File: config.mk
export PLATFORM = ihp-sg13g2
export DESIGN_NAME = warp_scheduler
export DESIGN_NICKNAME = d
export VERILOG_FILES = /design/src/rtl/warp_scheduler_pkg.sv /design/src/rtl/warp_scheduler_rr.sv /design/src/rtl/warp_scheduler.sv
export SDC_FILE = /design/constraint.sdc
export NUM_CORES = 1
export LEC_CHECK = 0
export ABC_CLOCK_PERIOD_IN_PS = 3200
export BUFFER_PORTS_ARGS = -buffer_cell sg13g2_buf_2
export CORE_UTILIZATION = 50
export DETAILED_ROUTE_END_ITERATION = 10
export HOLD_SLACK_MARGIN = 0.15
export PLACE_DENSITY = 0.7
export SKIP_LAST_GASP = 1
export SYNTH_ARGS = -nofsm -noshare
export SYNTH_HDL_FRONTEND = slang
export SYNTH_HIERARCHICAL = 1
export SYNTH_SLANG_ARGS = --single-unit
File: constraint.sdc
create_clock -name clk -period 3.2 [get_ports clk]
set_input_delay 0.64 -clock clk [delete_from_list [all_inputs] [get_ports clk]]
set_output_delay 0.64 -clock clk [all_outputs]
set_load 0.02 [all_outputs]
File: src/rtl/warp_scheduler_pkg.sv
// Shared types for the warp scheduler: per-warp phase encoding and default warp count.
// Phase codes are shared by the FSM register and the warp_state broadcast.
`ifndef NUM_WARPS
`define NUM_WARPS 4
`endif

package warp_scheduler_pkg;

    localparam int DEFAULT_NUM_WARPS = `NUM_WARPS;

    typedef enum logic [2:0] {
        WARP_IDLE    = 3'd0,
        WARP_FETCH   = 3'd1,
        WARP_DECODE  = 3'd2,
        WARP_REQUEST = 3'd3,
        WARP_WAIT    = 3'd4,
        WARP_EXECUTE = 3'd5,
        WARP_UPDATE  = 3'd6,
        WARP_DONE    = 3'd7
    } warp_state_t;

    localparam logic [2:0] PH_IDLE    = 3'd0;
    localparam logic [2:0] PH_FETCH   = 3'd1;
    localparam logic [2:0] PH_DECODE  = 3'd2;
    localparam logic [2:0] PH_REQUEST = 3'd3;
    localparam logic [2:0] PH_WAIT    = 3'd4;
    localparam logic [2:0] PH_EXECUTE = 3'd5;
    localparam logic [2:0] PH_UPDATE  = 3'd6;
    localparam logic [2:0] PH_DONE    = 3'd7;

endpackage

File: src/rtl/warp_scheduler_rr.sv
// Round-robin pick of the next runnable warp after the current one.
// The current warp is examined last, so a lone survivor is re-selected.
module rr_next_warp #(
    parameter int NUM_WARPS     = 4,
    parameter int WARP_ID_WIDTH = 2
) (
    input  logic [NUM_WARPS-1:0]     runnable,
    input  logic [WARP_ID_WIDTH-1:0] current,
    output logic [WARP_ID_WIDTH-1:0] next_warp,
    output logic                     found
);

    logic [WARP_ID_WIDTH-1:0] cand;

    always_comb begin
        cand      = '0;
        next_warp = current;
        found     = 1'b0;
        for (int off = 1; off <= NUM_WARPS; off++) begin
            cand = WARP_ID_WIDTH'((int'(current) + off) % NUM_WARPS);
            if (!found && runnable[cand]) begin
                found     = 1'b1;
                next_warp = cand;
            end
        end
    end

endmodule

File: src/rtl/warp_scheduler.sv
// Single-issue round-robin warp scheduler: steps one warp at a time through
// fetch/decode/request/wait/execute/update and flags completion when all retire.
module warp_scheduler
    import warp_scheduler_pkg::*;
#(
    parameter int NUM_WARPS     = DEFAULT_NUM_WARPS,
    parameter int WARP_ID_WIDTH = (NUM_WARPS > 1) ? $clog2(NUM_WARPS) : 1
) (
    input  logic                     clk,
    input  logic                     reset,
    input  logic                     start,
    input  logic [WARP_ID_WIDTH:0]   num_warps_active,
    output logic                     fetch_req,
    input  logic                     fetch_ready,
    input  logic                     decoded_ret,
    input  logic                     decoded_mem_op,
    input  logic                     lsu_done,
    output logic [NUM_WARPS-1:0]     warp_enable,
    output warp_state_t              warp_state,
    output logic [WARP_ID_WIDTH-1:0] current_warp,
    output logic                     done
);

    logic [2:0]               phase_reg, phase_next;
    logic [NUM_WARPS-1:0]     runnable_reg, runnable_next;
    logic [NUM_WARPS-1:0]     retire_mask, launch_mask, enable_next;
    logic [WARP_ID_WIDTH-1:0] current_warp_reg, current_warp_next, rr_warp;
    logic [WARP_ID_WIDTH:0]   launch_count;
    logic [NUM_WARPS-1:0]     warp_enable_reg;
    logic                     rr_found, busy_next;
    logic                     ret_q_reg, mem_q_reg, fetch_req_reg, done_reg;

    assign launch_count = (num_warps_active > (WARP_ID_WIDTH+1)'(NUM_WARPS))
                        ? (WARP_ID_WIDTH+1)'(NUM_WARPS) : num_warps_active;
    assign busy_next    = (phase_next != PH_IDLE) && (phase_next != PH_DONE);

    // Per-warp masks: launch prefix, runnable set after a possible retire, and next enable.
    for (genvar gi = 0; gi < NUM_WARPS; gi++) begin : g_warp
        assign launch_mask[gi] = ((WARP_ID_WIDTH+1)'(gi) < launch_count);
        assign retire_mask[gi] = runnable_reg[gi]
                               & ~(ret_q_reg && (current_warp_reg == WARP_ID_WIDTH'(gi)));
        assign enable_next[gi] = busy_next && (current_warp_next == WARP_ID_WIDTH'(gi));
    end

    rr_next_warp #(
        .NUM_WARPS     (NUM_WARPS),
        .WARP_ID_WIDTH (WARP_ID_WIDTH)
    ) u_rr (
        .runnable  (retire_mask),
        .current   (current_warp_reg),
        .next_warp (rr_warp),
        .found     (rr_found)
    );

    always_comb begin
        phase_next        = phase_reg;
        runnable_next     = runnable_reg;
        current_warp_next = current_warp_reg;
        case (phase_reg)
            PH_IDLE, PH_DONE: begin
                if (start) begin
                    runnable_next     = launch_mask;
                    current_warp_next = '0;
                    phase_next        = (launch_count == '0) ? PH_DONE : PH_FETCH;
                end
            end
            PH_FETCH:   if (fetch_ready) phase_next = PH_DECODE;
            PH_DECODE:  phase_next = PH_REQUEST;
            PH_REQUEST: phase_next = PH_WAIT;
            PH_WAIT:    if (!mem_q_reg || lsu_done) phase_next = PH_EXECUTE;
            PH_EXECUTE: phase_next = PH_UPDATE;
            PH_UPDATE: begin
                runnable_next = retire_mask;
                if (rr_found) begin
                    current_warp_next = rr_warp;
                    phase_next        = PH_FETCH;
                end else begin
                    phase_next = PH_DONE;
                end
            end
            default:    phase_next = PH_IDLE;
        endcase
    end

    // Outputs are registered from next-state so nothing combinational reaches a port.
    always_ff @(posedge clk) begin
        if (reset) begin
            phase_reg        <= PH_IDLE;
            runnable_reg     <= '0;
            current_warp_reg <= '0;
            ret_q_reg        <= 1'b0;
            mem_q_reg        <= 1'b0;
            fetch_req_reg    <= 1'b0;
            done_reg         <= 1'b0;
            warp_enable_reg  <= '0;
        end else begin
            phase_reg        <= phase_next;
            runnable_reg     <= runnable_next;
            current_warp_reg <= current_warp_next;
            if (phase_reg == PH_DECODE) begin
                ret_q_reg <= decoded_ret;
                mem_q_reg <= decoded_mem_op;
            end
            fetch_req_reg    <= (phase_next == PH_FETCH);
            done_reg         <= (phase_next == PH_DONE);
            warp_enable_reg  <= enable_next;
        end
    end

    assign fetch_req    = fetch_req_reg;
    assign done         = done_reg;
    assign warp_enable  = warp_enable_reg;
    assign current_warp = current_warp_reg;
    assign warp_state   = warp_state_t'(phase_reg);

endmodule

File: ihp-sg13g2_excerpts/config.mk
# Excerpt of ihp-sg13g2/config.mk
# The design's config.mk overrides what is set with ?=.
export DONT_USE_CELLS += \
sg13g2_lgcp_1 \
sg13g2_sighold \
sg13g2_slgcp_1 \
sg13g2_dfrbp_2
export IO_PLACER_V ?= Metal2
export IO_PLACER_H ?= Metal3
export CORE_MARGIN ?= 17.5
export PLACE_DENSITY ?= 0.65
export MIN_ROUTING_LAYER    ?= Metal2
export MAX_ROUTING_LAYER    ?= Metal5
File: ihp-sg13g2_excerpts/tech.lef
# Excerpt of ihp-sg13g2/lef/sg13g2_tech.lef
LAYER Metal2
  TYPE ROUTING ;
  DIRECTION VERTICAL ;
  PITCH 0.48 ;
  WIDTH 0.20 ;
END Metal2
LAYER Metal3
  TYPE ROUTING ;
  DIRECTION HORIZONTAL ;
  PITCH 0.42 ;
  WIDTH 0.20 ;
END Metal3
LAYER Metal4
  TYPE ROUTING ;
  DIRECTION VERTICAL ;
  PITCH 0.48 ;
  WIDTH 0.20 ;
END Metal4
LAYER Metal5
  TYPE ROUTING ;
  DIRECTION HORIZONTAL ;
  PITCH 0.42 ;
  WIDTH 0.20 ;
END Metal5
# Excerpt of ihp-sg13g2/lef/sg13g2_stdcell.lef
SITE CoreSite
  CLASS CORE ;
  SIZE 0.48 BY 3.78 ;
END CoreSite
File: ihp-sg13g2_excerpts/setRC.tcl
# Excerpt of ihp-sg13g2/setRC.tcl
# Resistance in kohm and capacitance in pF, per um of wire. Final timing uses extracted values instead.
set_layer_rc -layer Metal2 -resistance 2.53519E-03 -capacitance 1.69121E-04
set_layer_rc -layer Metal3 -resistance 1.54329E-03 -capacitance 1.82832E-04
set_layer_rc -layer Metal4 -resistance 6.31424E-04 -capacitance 1.66454E-04
set_layer_rc -layer Metal5 -resistance 6.84051E-04 -capacitance 8.57431E-05
set_wire_rc -signal -resistance 2.07259E-03 -capacitance 1.73072E-04
set_wire_rc -clock -resistance 2.48603E-03 -capacitance 1.44812E-04
File: ihp-sg13g2_excerpts/cells.lib
/* An excerpt, not the whole library; the values are those that the flow read. It holds, for a
   selection of cell families, the type with the most instances after synthesis (run 1). Some cells
   of the worst setup path after layout (run 1) are included. Delay tables are given for some arcs
   of that path, cut to the rows and columns near its slews and loads. Everything else is left out.
   */
/* ihp-sg13g2/lib/sg13g2_stdcell_typ_1p20V_25C.lib */
library (sg13g2_stdcell_typ_1p20V_25C) {
  delay_model : table_lookup;
  capacitive_load_unit (1,pf);
  leakage_power_unit : "1pW";
  time_unit : "1ns";
  voltage_unit : "1V";
  nom_temperature : 25;
  nom_voltage : 1.2;
  operating_conditions (sg13g2_stdcell_typ_1p20V_25C) {
    process : 1;
    temperature : 25;
    voltage : 1.2;
  }
  lu_table_template (TIMING_DELAY_7x7ds1) {
    variable_1 : input_net_transition;
    variable_2 : total_output_net_capacitance;
  }
  cell (sg13g2_a21oi_1) {
    area : 9.072;
    cell_leakage_power : 114.477;
    pin (Y) {
      direction : "output";
      function : "!((A1*A2)+B1)";
      max_capacitance : 0.3;
      timing () {
        related_pin : "A2";
        timing_sense : negative_unate;
        timing_type : combinational;
        cell_rise (TIMING_DELAY_7x7ds1) {
          index_1 ("0.0186, 0.0966, 0.174");
          index_2 ("0.001, 0.0234, 0.039");
          values ( \
            "0.0549455, 0.186451, 0.276798", \
            "0.0831245, 0.219637, 0.310125", \
            "0.100136, 0.247476, 0.338835" \
          );
        }
      }
    }
    pin (A1) {
      direction : "input";
      capacitance : 0.00301392;
    }
    pin (A2) {
      direction : "input";
      capacitance : 0.00304949;
    }
    pin (B1) {
      direction : "input";
      capacitance : 0.00287829;
    }
  }
  cell (sg13g2_buf_1) {
    area : 7.2576;
    pin (X) {
      direction : "output";
      function : "A";
      max_capacitance : 0.3;
      timing () {
        related_pin : "A";
        timing_sense : positive_unate;
        timing_type : combinational;
        cell_rise (TIMING_DELAY_7x7ds1) {
          index_1 ("0.0186, 0.0966, 0.174");
          index_2 ("0.001, 0.0234, 0.039, 0.0648");
          values ( \
            "0.0497009, 0.115315, 0.158891, 0.230819", \
            "0.0829743, 0.149228, 0.192875, 0.26469", \
            "0.103788, 0.170779, 0.214343, 0.286279" \
          );
        }
      }
    }
    pin (A) {
      direction : "input";
      capacitance : 0.00226339;
    }
  }
  cell (sg13g2_dfrbpq_1) {
    area : 48.9888;
    cell_leakage_power : 510.516;
    pin (Q) {
      direction : "output";
      function : "IQ";
      max_capacitance : 0.3;
      timing () {
        related_pin : "CLK";
        timing_sense : non_unate;
        timing_type : rising_edge;
        cell_rise (TIMING_DELAY_7x7ds1) {
          index_1 ("0.0186, 0.0966, 0.174");
          index_2 ("0.001, 0.0234, 0.039");
          values ( \
            "0.156312, 0.221556, 0.264872", \
            "0.193883, 0.259702, 0.303134", \
            "0.219552, 0.28525, 0.328671" \
          );
        }
      }
    }
    pin (CLK) {
      direction : "input";
      capacitance : 0.00276968;
    }
    pin (D) {
      direction : "input";
      capacitance : 0.00141962;
    }
    pin (RESET_B) {
      direction : "input";
      capacitance : 0.00508666;
    }
    ff (IQ,IQN) {
      clear : "RESET_B'";
      clocked_on : "CLK";
      next_state : "D";
    }
  }
  cell (sg13g2_nor2_1) {
    area : 7.2576;
    cell_leakage_power : 82.9235;
    pin (Y) {
      direction : "output";
      function : "!(A+B)";
      max_capacitance : 0.3;
      timing () {
        related_pin : "A";
        timing_sense : negative_unate;
        timing_type : combinational;
        cell_fall (TIMING_DELAY_7x7ds1) {
          index_1 ("0.0966, 0.174");
          index_2 ("0.001, 0.0234");
          values ( \
            "0.0514367, 0.123247", \
            "0.0665129, 0.158645" \
          );
        }
      }
    }
    pin (A) {
      direction : "input";
      capacitance : 0.00304068;
    }
    pin (B) {
      direction : "input";
      capacitance : 0.00291906;
    }
  }
  cell (sg13g2_nor3_2) {
    area : 16.3296;
    pin (Y) {
      direction : "output";
      function : "!(A+B+C)";
      max_capacitance : 0.6;
      timing () {
        related_pin : "B";
        timing_sense : negative_unate;
        timing_type : combinational;
        cell_fall (TIMING_DELAY_7x7ds1) {
          index_1 ("0.0186, 0.0966, 0.174, 0.3294");
          index_2 ("0.001, 0.0468, 0.078");
          values ( \
            "0.0259962, 0.0790378, 0.113762", \
            "0.0530125, 0.125909, 0.163097", \
            "0.0680966, 0.161696, 0.204908", \
            "0.0881933, 0.215769, 0.270692" \
          );
        }
      }
    }
    pin (A) {
      direction : "input";
      capacitance : 0.00575969;
    }
    pin (B) {
      direction : "input";
      capacitance : 0.0057518;
    }
    pin (C) {
      direction : "input";
      capacitance : 0.00557185;
    }
  }
  cell (sg13g2_o21ai_1) {
    area : 9.072;
    pin (Y) {
      direction : "output";
      function : "!((A1+A2)*B1)";
      max_capacitance : 0.3;
      timing () {
        related_pin : "A1";
        timing_sense : negative_unate;
        timing_type : combinational;
        cell_fall (TIMING_DELAY_7x7ds1) {
          index_1 ("0.174, 0.3294");
          index_2 ("0.0234, 0.039, 0.0648");
          values ( \
            "0.206298, 0.274053, 0.382101", \
            "0.254549, 0.329951, 0.444608" \
          );
        }
      }
    }
    pin (A1) {
      direction : "input";
      capacitance : 0.00337155;
    }
    pin (A2) {
      direction : "input";
      capacitance : 0.0033406;
    }
    pin (B1) {
      direction : "input";
      capacitance : 0.00320963;
    }
  }
  cell (sg13g2_or4_1) {
    area : 14.5152;
    pin (X) {
      direction : "output";
      function : "(A+B+C+D)";
      max_capacitance : 0.3;
      timing () {
        related_pin : "A";
        timing_sense : positive_unate;
        timing_type : combinational;
        cell_rise (TIMING_DELAY_7x7ds1) {
          index_1 ("0.174, 0.3294, 0.6408");
          index_2 ("0.001, 0.0234, 0.039");
          values ( \
            "0.140399, 0.211122, 0.255161", \
            "0.184615, 0.257854, 0.301954", \
            "0.248172, 0.327626, 0.371061" \
          );
        }
      }
    }
    pin (A) {
      direction : "input";
      capacitance : 0.00258785;
    }
    pin (B) {
      direction : "input";
      capacitance : 0.00249715;
    }
    pin (C) {
      direction : "input";
      capacitance : 0.00246439;
    }
    pin (D) {
      direction : "input";
      capacitance : 0.00238229;
    }
  }
}
== Word-level counts from Yosys, hierarchy flattened ==
Cells that the tools add are included.
Widths: inputs -> output; s select.

* Bits of input ports: 10
* Output and inout port bits: 11
* Bits in registers: 17
* Word-level logic and storage cells: 99

* Equal/unequal tests: 17
* Reduce and logical (&&, ||, !) cells: 25
* Multiplexer cells: 28
* Bitwise gates (word level): 8
* Add/sub/neg operators: 4
* Magnitude comparators: 9

{| class="wikitable"
|+ Operators with widths
! cell !! count
|-
| $pmux 3 s7 || 1
|-
| $mux 3 || 6
|-
| $eq 3x3->1 const B || 5
|-
| $logic_and 1x1->1 || 12
|-
| $lt 2x3->1 const B || 4
|-
| $mux 2 || 6
|-
| $bmux 1 s2 || 4
|-
| $eq 2x2->1 const B || 4
|-
| $mux 1 || 8
|-
| $pmux 4 s2 || 1
|-
| $eq 3x1->1 const B || 2
|-
| $eq 3x2->1 const B || 2
|-
| $logic_not 3->1 || 2
|-
| $lt 1x3->1 const A || 2
|-
| $lt 2x3->1 const A || 2
|-
| $add 2x1->2 const B || 2
|-
| $add 2x2->2 const B || 2
|-
| $and 1x1->1 || 4
|-
| $eq 2x1->1 const B || 2
|-
| $logic_not 1->1 || 4
|-
| $logic_not 2->1 || 2
|-
| $mux 4 || 1
|-
| $not 1->1 || 4
|-
| $pmux 2 s2 || 1
|-
| other kinds (8) || 8
|}

== Logic depth before layout (Yosys ltp) ==
Gate-level depths: netlist (run 1).

* Word-level depth: 21
* Mapped depth: 10
* Depth with buffers taken out: 10

== Cells and area by module ==
Netlist (run 1), hierarchy kept.

{| class="wikitable"
|+ By module, submodules not included
! module !! area each (um^2) !! cells an instance !! instances !! sequential area each (um^2)
|-
| warp_scheduler || 1848.8 || 118 || 1 || 832.8
|-
| rr_next_warp || 152.4 || 15 || 1 || 0.0
|}

== Least setup slack after synthesis (run 1) ==
OpenSTA, ideal clock, no wires.

* Kind: flip-flop to flip-flop
* Start point: register current_warp_reg[1], in the netlist current_warp[1]
* End point: register warp_enable_reg[3], in the netlist warp_enable[3]
* Period minus slack after synthesis: 1.438 ns
* Path slack: 1.762 ns
* Stages on the path, launching flop included: 8
* Data required time: 3.062 ns
* Path buffers: 0
* Data arrival time: 1.300 ns
* Library setup time: 0.138 ns
* Cells stage by stage: dfrbpq_1 > nand3_1 > and2_1 > or4_1 > nand2b_1 > a21oi_1 > a21oi_1 > nor4_2

* Longest elaborated chain between the ends: 21
* Elaborated cells between the ends (all ways): 52
* Classes of those cells: add/sub (4); eq/ne (5); mux (21); bitwise (8); reduce/logical (14)

{| class="wikitable"
|+ RTL lines
! item !! line !! source
|-
| start: declaration || warp_scheduler.sv:27 || <nowiki>logic [WARP_ID_WIDTH-1:0] current_warp_reg, current_warp_next, rr_warp;</nowiki>
|-
| start signal: assignment || warp_scheduler.sv:99 || <nowiki>current_warp_reg <= current_warp_next;</nowiki>
|-
| $eq 2x2->1 * || warp_scheduler.sv:41 || <nowiki>& ~(ret_q_reg && (current_warp_reg == WARP_ID_WIDTH'(gi)));</nowiki>
|-
| $logic_and 1x1->1 * || warp_scheduler.sv:41 ||
|-
| $not 1->1 * || warp_scheduler.sv:41 ||
|-
| $and 1x1->1 * || warp_scheduler.sv:41 ||
|-
| net retire_mask[3] || warp_scheduler.sv:26 || <nowiki>logic [NUM_WARPS-1:0] retire_mask, launch_mask, enable_next;</nowiki>
|-
| $bmux 1 s2 || warp_scheduler_rr.sv:21 || <nowiki>if (!found && runnable[cand]) begin</nowiki>
|-
| $mux 1 (not written as such) || warp_scheduler_rr.sv:21 ||
|-
| $mux 1 || warp_scheduler_rr.sv:21 ||
|-
| (+7 left out) || n/a ||
|-
| $logic_and 1x1->1 || warp_scheduler_rr.sv:21 ||
|-
| $mux 1 * || warp_scheduler_rr.sv:21 ||
|-
| net rr_found || warp_scheduler.sv:30 || <nowiki>logic rr_found, busy_next;</nowiki>
|-
| $mux 3 || warp_scheduler.sv:74 || <nowiki>if (rr_found) begin</nowiki>
|-
| $pmux 3 s7 || warp_scheduler.sv:59 || <nowiki>case (phase_reg)</nowiki>
|-
| $ne 3x3->1 / $reduce_bool 3->1 (equally long branches) || warp_scheduler.sv:35 || <nowiki>assign busy_next = (phase_next != PH_IDLE) && (phase_next != PH_DONE);</nowiki>
|-
| $logic_and 1x1->1 || warp_scheduler.sv:35 ||
|-
| $logic_and 1x1->1 * || warp_scheduler.sv:42 || <nowiki>assign enable_next[gi] = busy_next && (current_warp_next == WARP_ID_WIDTH'(gi));</nowiki>
|-
| end signal: assignment || warp_scheduler.sv:106 || <nowiki>warp_enable_reg <= enable_next;</nowiki>
|-
| end: declaration || warp_scheduler.sv:29 || <nowiki>logic [NUM_WARPS-1:0] warp_enable_reg;</nowiki>
|}

Mark *: on every way through the listed nets, which the timed path passes. The rest lies on a longest branch. The select of a mux whose other input is x is not followed.
A chain may end at the register's enable or synchronous reset.

== Worst setup path in the final report (run 1) ==
* Start point: register current_warp_reg[0], in the netlist current_warp[0]
* End point: register warp_enable_reg[0], in the netlist warp_enable[0]

* Longest elaborated chain between the ends: 21
* Elaborated cells between the ends (all ways): 52
* Classes of those cells: add/sub (4); eq/ne (4); mux (21); bitwise (8); reduce/logical (15)

{| class="wikitable"
|+ RTL lines
! item !! line
|-
| $logic_not 2->1 * || warp_scheduler.sv:41
|-
| $logic_and 1x1->1 * || warp_scheduler.sv:41
|-
| $not 1->1 * || warp_scheduler.sv:41
|-
| $and 1x1->1 * || warp_scheduler.sv:41
|-
| net retire_mask[0] || warp_scheduler.sv:26
|-
| $bmux 1 s2 || warp_scheduler_rr.sv:21
|-
| $mux 1 (not written as such) || warp_scheduler_rr.sv:21
|-
| $mux 1 || warp_scheduler_rr.sv:21
|-
| (+7 left out) || n/a
|-
| $logic_and 1x1->1 || warp_scheduler_rr.sv:21
|-
| $mux 1 * || warp_scheduler_rr.sv:21
|-
| net rr_found || warp_scheduler.sv:30
|-
| $mux 3 || warp_scheduler.sv:74
|-
| $pmux 3 s7 || warp_scheduler.sv:59
|-
| $ne 3x3->1 / $reduce_bool 3->1 (equally long branches) || warp_scheduler.sv:35
|-
| $logic_and 1x1->1 || warp_scheduler.sv:35
|-
| $logic_and 1x1->1 * || warp_scheduler.sv:42
|}

Marks and branches as above.

== The excerpt's cells in the synthesized netlist (run 1) ==
{| class="wikitable"
|+ Cells by type
! cell type !! count !! area of all instances (um^2)
|-
| a21oi_1 || 20 || 181.4
|-
| dfrbpq_1 || 17 || 832.8
|-
| nor2_1 || 15 || 108.9
|-
| o21ai_1 || 7 || 63.5
|-
| nor3_2 || 1 || 16.3
|-
| or4_1 || 1 || 14.5
|-
| buf_1 || 1 || 7.3
|-
| other types (20) || 71 || 776.4
|-
| all cells || 133 || 2001.2
|}

== Worst setup path after layout (run 1), arc by arc ==
Loads are pin plus wire capacitance. Wire resistance can move a delay away from a plain table lookup.

* Kind: flip-flop to flip-flop
* Launch clock arrival: 0.1890 ns

{| class="wikitable"
|+ Arcs
! cell type !! timing arc !! edge in and out !! input wire delay (ns) !! input transition (ns) !! fanout !! output load (pF) !! arc delay (ns) !! arrival at the output (ns)
|-
| dfrbpq_1 || CLK -> Q || rise -> rise || 0.0000 || 0.0633 || 5 || 0.0200 || 0.2333 || 0.4223
|-
| buf_1 || A -> X || rise -> rise || 0.0003 || 0.0887 || 8 || 0.0337 || 0.1743 || 0.5970
|-
| nor2_1 || A -> Y || rise -> fall || 0.0003 || 0.1430 || 2 || 0.0083 || 0.0879 || 0.6851
|-
| a21oi_1 || A2 -> Y || fall -> rise || 0.0001 || 0.0574 || 4 || 0.0186 || 0.1739 || 0.8591
|-
| or4_1 || A -> X || rise -> rise || 0.0001 || 0.1751 || 5 || 0.0225 || 0.2084 || 1.0675
|-
| nor3_2 || B -> Y || rise -> fall || 0.0003 || 0.1020 || 1 || 0.0069 || 0.0636 || 1.1314
|-
| nor4_2 || C -> Y || fall -> rise || 0.0001 || 0.0384 || 5 || 0.0220 || 0.2238 || 1.3553
|-
| o21ai_1 || A1 -> Y || rise -> fall || 0.0002 || 0.2361 || 4 || 0.0263 || 0.2385 || 1.5940
|-
| nor4_2 || C -> Y || fall -> rise || 0.0005 || 0.1854 || 1 || 0.0023 || 0.1410 || 1.7354
|}

* Data arrival time: 1.7354 ns
* Data required time: 3.2481 ns
* Path slack: 1.5127 ns

==> impl_metrics.json, run 1 <==
{
  "synth_common_cells": "a21oi_1 (20), dfrbpq_1 (17), nor2_1 (15)",
  "hp-class": "reg -> reg",
  "ys_warn_count": 4,
  "cts_buffers": 5,
  "drive_above_1_share_pct": 18.4,
  "htree_levels": 2,
  "die_w_um": 98.3,
  "cts_setup_buffers": 0,
  "syn_avg_cell_area_um2": 15.0,
  "viasPerCell": 5.70,
  "synthTopCellsByArea": "dfrbpq_1 (42%), a21oi_1 (9.1%), nor2_1 (5.4%)",
  "first_pass_iters": 4,
  "crit_path_end_kind": "flip-flop",
  "grt_pass1_vias": 1010,
  "fin_crit_sh_pct": 52.7,
  "clk_pin_slew_ns": 0.06,
  "cts_root_buffer": "buf_2",
  "tap_cells": 0,
  "dp_hpwl_um": 2760,
  "crit_arrival_ns": 1.74,
  "ys_types": 27,
  "fin_nets": 188,
  "grt_pass1_wl_um": 5740,
  "drc": 0,
  "synthDominantCellAreaShare_pct": 41.6,
  "total_power_uw": 521,
  "routed_wl_um": 3520,
  "routedWlPerCell_um": 19.7,
  "synth.most_common_cell": "a21oi_1",
  "synth-main-ff-cell": "dfrbpq_1",
  "clk_latency_ns": 0.19,
  "outcome": "complete, no violations",
  "gp_congestion": 0.459,
  "fanout_violations": 0,
  "fin_skew_ns": 0.00737,
  "grt_max_degree": 9,
  "slew_viol_final": 0,
  "synth_top_area_cell": "dfrbpq_1",
  "die-area_um2": 9660,
  "maxSlewHeadroom_pct": 88.6,
  "cts_sinks": 17,
  "cts_hold_buf": 0,
  "path_class": "reg -> reg",
  "pin_count": 21,
  "regArea_um2": 833,
  "gr-usage-all-layers_pct": 5.52,
  "antenna_found_initial": 0,
  "syn_inst": 133,
  "ys_ff_latch": 17,
  "tns_ns": 0,
  "crit_fanout": 8,
  "start_util_pct": 52.6,
  "peakVddDrop_mv": 1.68,
  "n_antenna_cell": 0,
  "cts_tree": "done",
  "setup_viol": 0,
  "period_needed_ns": 1.69,
  "power_density_nw_per_um2": 225,
  "yosysSeqAreaShare_pct": 41.6,
  "core_um2": 3800,
  "multiInputGateArea_um2": 1030,
  "die_h_um": 98.3,
  "num_vias": 1021,
  "rsz0062_at_grt": "no",
  "drt_iter0_drc": 105,
  "startpoint_type": "flip-flop",
  "power_leakage_uw": 0.0999,
  "area_delta_synth_final_pct": 15.9,
  "cap_violations": 0,
  "final_hold_viol_count": 0,
  "mappedNetlistArea_um2": 2000,
  "required_ns": 3.25,
  "grt-ovfl-total": 0,
  "cts_buffer_depth": 2,
  "drtAntennaViolNets": 0,
  "num_rows": 16,
  "port_buffers": 20,
  "max_freq_mhz": 593,
  "nFillCells": 218,
  "worstMarginPinSlew_ns": 0.287,
  "cts_resized": 0
}
final timing paths:
path,end,startpoint,slack (ns),cells past startpoint
setup / recovery,warp_enable[0],current_warp[0],1.51,8
hold / removal,runnable_reg[1],runnable_reg[1],0.30,2
setup reg to reg,warp_enable[0],current_warp[0],1.51,8
hold reg to reg,runnable_reg[1],runnable_reg[1],0.30,2
per-layer routing:
metal / wire length, um / vias up / GRT usage (%)
Metal5: 15 / - / 0
Metal4: 124 / 2 / 0
Metal3: 1400 / 30 / 7.78
Metal2: 1990 / 446 / 15.3
Metal1: - / 543 / -
area by class of cell:
class	count	area share, %
clock buffer	5	1.96
clock inverter	3	0.704
inverter	7	1.64
multi-input combinational	103	44.4
sequential	17	35.9
tie	17	5.32
timing repair buffer	27	10.0
worst max-delay path, stage by stage (launching register included):
cell      delay [ns]
dfrbpq_1        0.23
buf_1           0.17
nor2_1          0.09
a21oi_1         0.17
or4_1           0.21
nor3_2          0.06
nor4_2          0.22
o21ai_1         0.24
nor4_2          0.14
kinds of logic (layout without fill, tap and decap cells):
group	count (synthesis)	after routing	synth area share, %
multiplexers	3	3	2.72
flip-flops	17	17	41.6
AND/OR/NAND/NOR	67	67	32.9
buffers and inverters	12	42	6.53
AO/OA/AOI/OAI	33	33	15.9
other	1	17	0.363
cells in the final DEF (no fill, tap or decap), types with 2 or more instances in the layout:
| cell | Yosys | layout |
|---|---|---|
| buf_2 | 0 | 25 |
| a21oi_1 | 20 | 20 |
| dfrbpq_1 | 17 | 17 |
| tiehi | 1 | 17 |
| nor2_1 | 15 | 15 |
| nand2_1 | 11 | 11 |
| inv_1 | 7 | 10 |
| nand2b_1 | 9 | 9 |
| o21ai_1 | 7 | 7 |
| buf_1 | 1 | 7 |
| and2_1 | 5 | 5 |
| nand3b_1 | 4 | 4 |
| nand3_1 | 4 | 4 |
| nor2b_1 | 4 | 4 |
| nor4_2 | 4 | 4 |
| a22oi_1 | 3 | 3 |
| nor3_1 | 3 | 3 |
| mux2_1 | 3 | 3 |
| or3_1 | 2 | 2 |
| nand2b_2 | 2 | 2 |
| a21o_1 | 2 | 2 |
per-stage QoR:
step	area, um^2	hold slack (ns)	utilization [%]	setup slack [ns]	instances
after floorplan	2120	0.272	-	1.76	149
after global placement	2260	0.291	59.4	1.61	171
after detailed placement	2260	0.291	59.4	1.56	171
after CTS	2320	0.310	61.0	1.54	179
after global routing	2320	0.345	61.0	1.35	179
final	2320	0.303	61.0	1.51	179
where the power goes:
group          total (uW)  internal, uW  switching [uW]
sequential            320           312            8.40
combinational         115          48.8            66.2
clock                85.8          33.9            51.8
total                 521           394             126
Power figures use the tool's default switching activity.
==> inputs of run 2 (changes only) <==
--- a/config.mk
+++ b/config.mk
@@ -5,12 +5,12 @@
 export SDC_FILE = /design/constraint.sdc
 export NUM_CORES = 1
 export LEC_CHECK = 0
-export ABC_CLOCK_PERIOD_IN_PS = 3200
+export ABC_CLOCK_PERIOD_IN_PS = 1400
 export BUFFER_PORTS_ARGS = -buffer_cell sg13g2_buf_2
 export CORE_UTILIZATION = 50
 export DETAILED_ROUTE_END_ITERATION = 10
 export HOLD_SLACK_MARGIN = 0.15
-export PLACE_DENSITY = 0.7
+export PLACE_DENSITY = 0.73
 export SKIP_LAST_GASP = 1
 export SYNTH_ARGS = -nofsm -noshare
 export SYNTH_HDL_FRONTEND = slang
==> constraint.sdc (replaced) <==
create_clock -name clk -period 1.4 [get_ports clk]
set_input_delay 0.28 -clock clk [delete_from_list [all_inputs] [get_ports clk]]
set_output_delay 0.28 -clock clk [all_outputs]
set_load 0.02 [all_outputs]
==> impl_metrics.json, run 2 (synthesis gave the netlist of run 1 again) <==
{
  "whs_endpoint": "current_warp[0]",
  "dp.cells": 175,
  "maxSlewHeadroom_pct": 88.0,
  "switching_share_pct": 24.6,
  "n_antenna_cell": 0,
  "outcome": "complete, no violations",
  "finalInstanceArea_um2": 2460,
  "place_area_um2": 2290,
  "power_leakage_uw": 0.0909,
  "setup_viol": 0,
  "path_class": "reg -> reg",
  "busiest_layer": "Metal2",
  "reg2reg_slack_ns": 0.02,
  "clk_latency_ns": 0.19,
  "dr_wl_metal4_um": 134,
  "startpoint_type": "flip-flop",
  "fin_nets": 200,
  "clk_pin_slew_ns": 0.06,
  "use_metal4_pct": 0.778,
  "cts_buffers": 5,
  "grt_pass1_wl_um": 6210,
  "routedWlPerCell_um": 20.5,
  "nFillCells": 219,
  "required_ns": 1.45,
  "routed_wl_um": 3910,
  "cts_root_buffer": "buf_2",
  "grt_pass1_vias": 1064,
  "rr_worst_depth": 8,
  "gr-usage-all-layers_pct": 5.92,
  "power_density_nw_per_um2": 491,
  "die_w_um": 98.3,
  "p_int_uw": 913,
  "whs_path_depth": 2,
  "fin_skew_ns": 0.00669,
  "die-area_um2": 9660,
  "peakVddDrop_mv": 4.28,
  "worstMarginPinSlew_ns": 0.301,
  "drc": 0,
  "fin_crit_sh_pct": 98.8,
  "grt-ovfl-total": 0,
  "cap_violations": 0,
  "max_freq_mhz": 723,
  "use_metal2_pct": 16.2,
  "final_hold_viol_count": 0,
  "crit_fanout": 6,
  "pwr-share-comb_pct": 23.4,
  "hp-class": "in -> reg",
  "port_buffers": 20,
  "grt_max_degree": 9,
  "tap_cells": 0,
  "cts_buffer_depth": 2,
  "die_h_um": 98.3,
  "first_pass_iters": 4,
  "use_metal3_pct": 7.89,
  "final_common_cell": "buf_2",
  "fanout_violations": 0,
  "drt_iter0_drc": 98,
  "num_rows": 16,
  "core_um2": 3800,
  "crit_start": "current_warp[1]",
  "start_util_pct": 52.6,
  "crit_path_end_kind": "flip-flop",
  "viasPerCell": 5.55,
  "num_vias": 1061,
  "pin_count": 21,
  "tns_ns": 0,
  "layout_common_cells": "buf_2 (29), tiehi (17), dfrbpq_1 (15), buf_1 (15), nor2_1 (14)",
  "antenna_found_initial": 0,
  "gp_congestion": 0.459,
  "switching_power_uw": 297,
  "rr_startpoint": "current_warp[1]",
  "hold_start": "reset",
  "area_delta_synth_final_pct": 23.1,
  "htree_levels": 2,
  "p_clk_share_pct": 15.8,
  "wirelength_metal2_um": 2310,
  "slew_viol_final": 0,
  "drtAntennaViolNets": 0,
  "drive_above_1_share_pct": 25.7,
  "cts_sinks": 17,
  "fin_cells": 191,
  "crit_arrival_ns": 1.43,
  "dr_wl_metal3_um": 1460,
  "rsz0062_at_grt": "yes",
  "r2r_end": "warp_enable[3]",
  "pwr-share-seq_pct": 60.8,
  "cts_tree": "done",
  "dp_hpwl_um": 3010,
  "period_needed_ns": 1.38
}
## run 2: changes by cell type in the layout (fill, tap and decap cells not counted), moves of 2 or more
cell / previous run / this run
a21oi_1: 20 / 13
a21oi_2: 0 / 7
buf_1: 7 / 15
buf_2: 25 / 29
dfrbpq_1: 17 / 15
dfrbpq_2: 0 / 2
## run 2: per-layer routing
metal,part of all wire [%],vias up
Metal5,0,-
Metal4,3.4,0
Metal3,37,26
Metal2,59,466
Metal1,-,569
## run 2: area by class of cell
type | instances | area, um^2 | share of cell area, %
Clock buffer | 5 | 45.4 | 1.84
Clock inverter | 3 | 16.3 | 0.663
Inverter | 7 | 38.1 | 1.55
Multi-Input combinational cell | 103 | 1080 | 43.7
Sequential cell | 17 | 836 | 33.9
Tie cell | 17 | 123 | 5.01
Timing Repair Buffer | 39 | 327 | 13.3
## run 2: power by group through the flow
stage	Sequential, uW	Combinational, uW	Clock, uW
CTS	735	271	198
finish	735	283	191
floorplan	754	208	0
global route	738	314	220
global placement	745	256	0
detailed placement	746	268	0
## run 2: worst max path at each step
| stage | to | slack, ns |
|---|---|---|
| after floorplan | warp_enable[3] | 0.06 |
| after global placement | warp_enable[0] | 0.02 |
| after detailed placement | warp_enable[0] | -0.04 |
| after CTS | warp_enable[2] | -0.004 |
| after global routing | warp_enable[3] | -0.07 |
| final | warp_enable[3] | 0.02 |
## run 2: worst max-delay path, cell delays in order, from the launching register on
cell and delay [ns]:
dfrbpq_2 0.24, nand3_1 0.11, and2_1 0.10, buf_1 0.07
or4_1 0.25, nand2b_1 0.13, a21oi_2 0.12, nor2_1 0.09
nor4_2 0.14
## run 2: through the flow
stage	worst slack [ns]	util [%]	power, uW	hold WS [ns]
final	0.0171	64.8	1210	0.235
after floorplan	0.0630	-	962	0.272
after detailed placement	-0.0361	60.2	1010	0.300
after global placement	0.0242	60.2	1000	0.291
after CTS	-0.00422	62.3	1200	0.226
after global routing	-0.0730	64.8	1270	0.222
## run 2: repair_timing
action,4_1_cts,5_1_grt
pin swaps,1,8
setup endpoints to repair,4,5
hold buffers,0,0
setup buffers,1,7
resized for setup,2,12
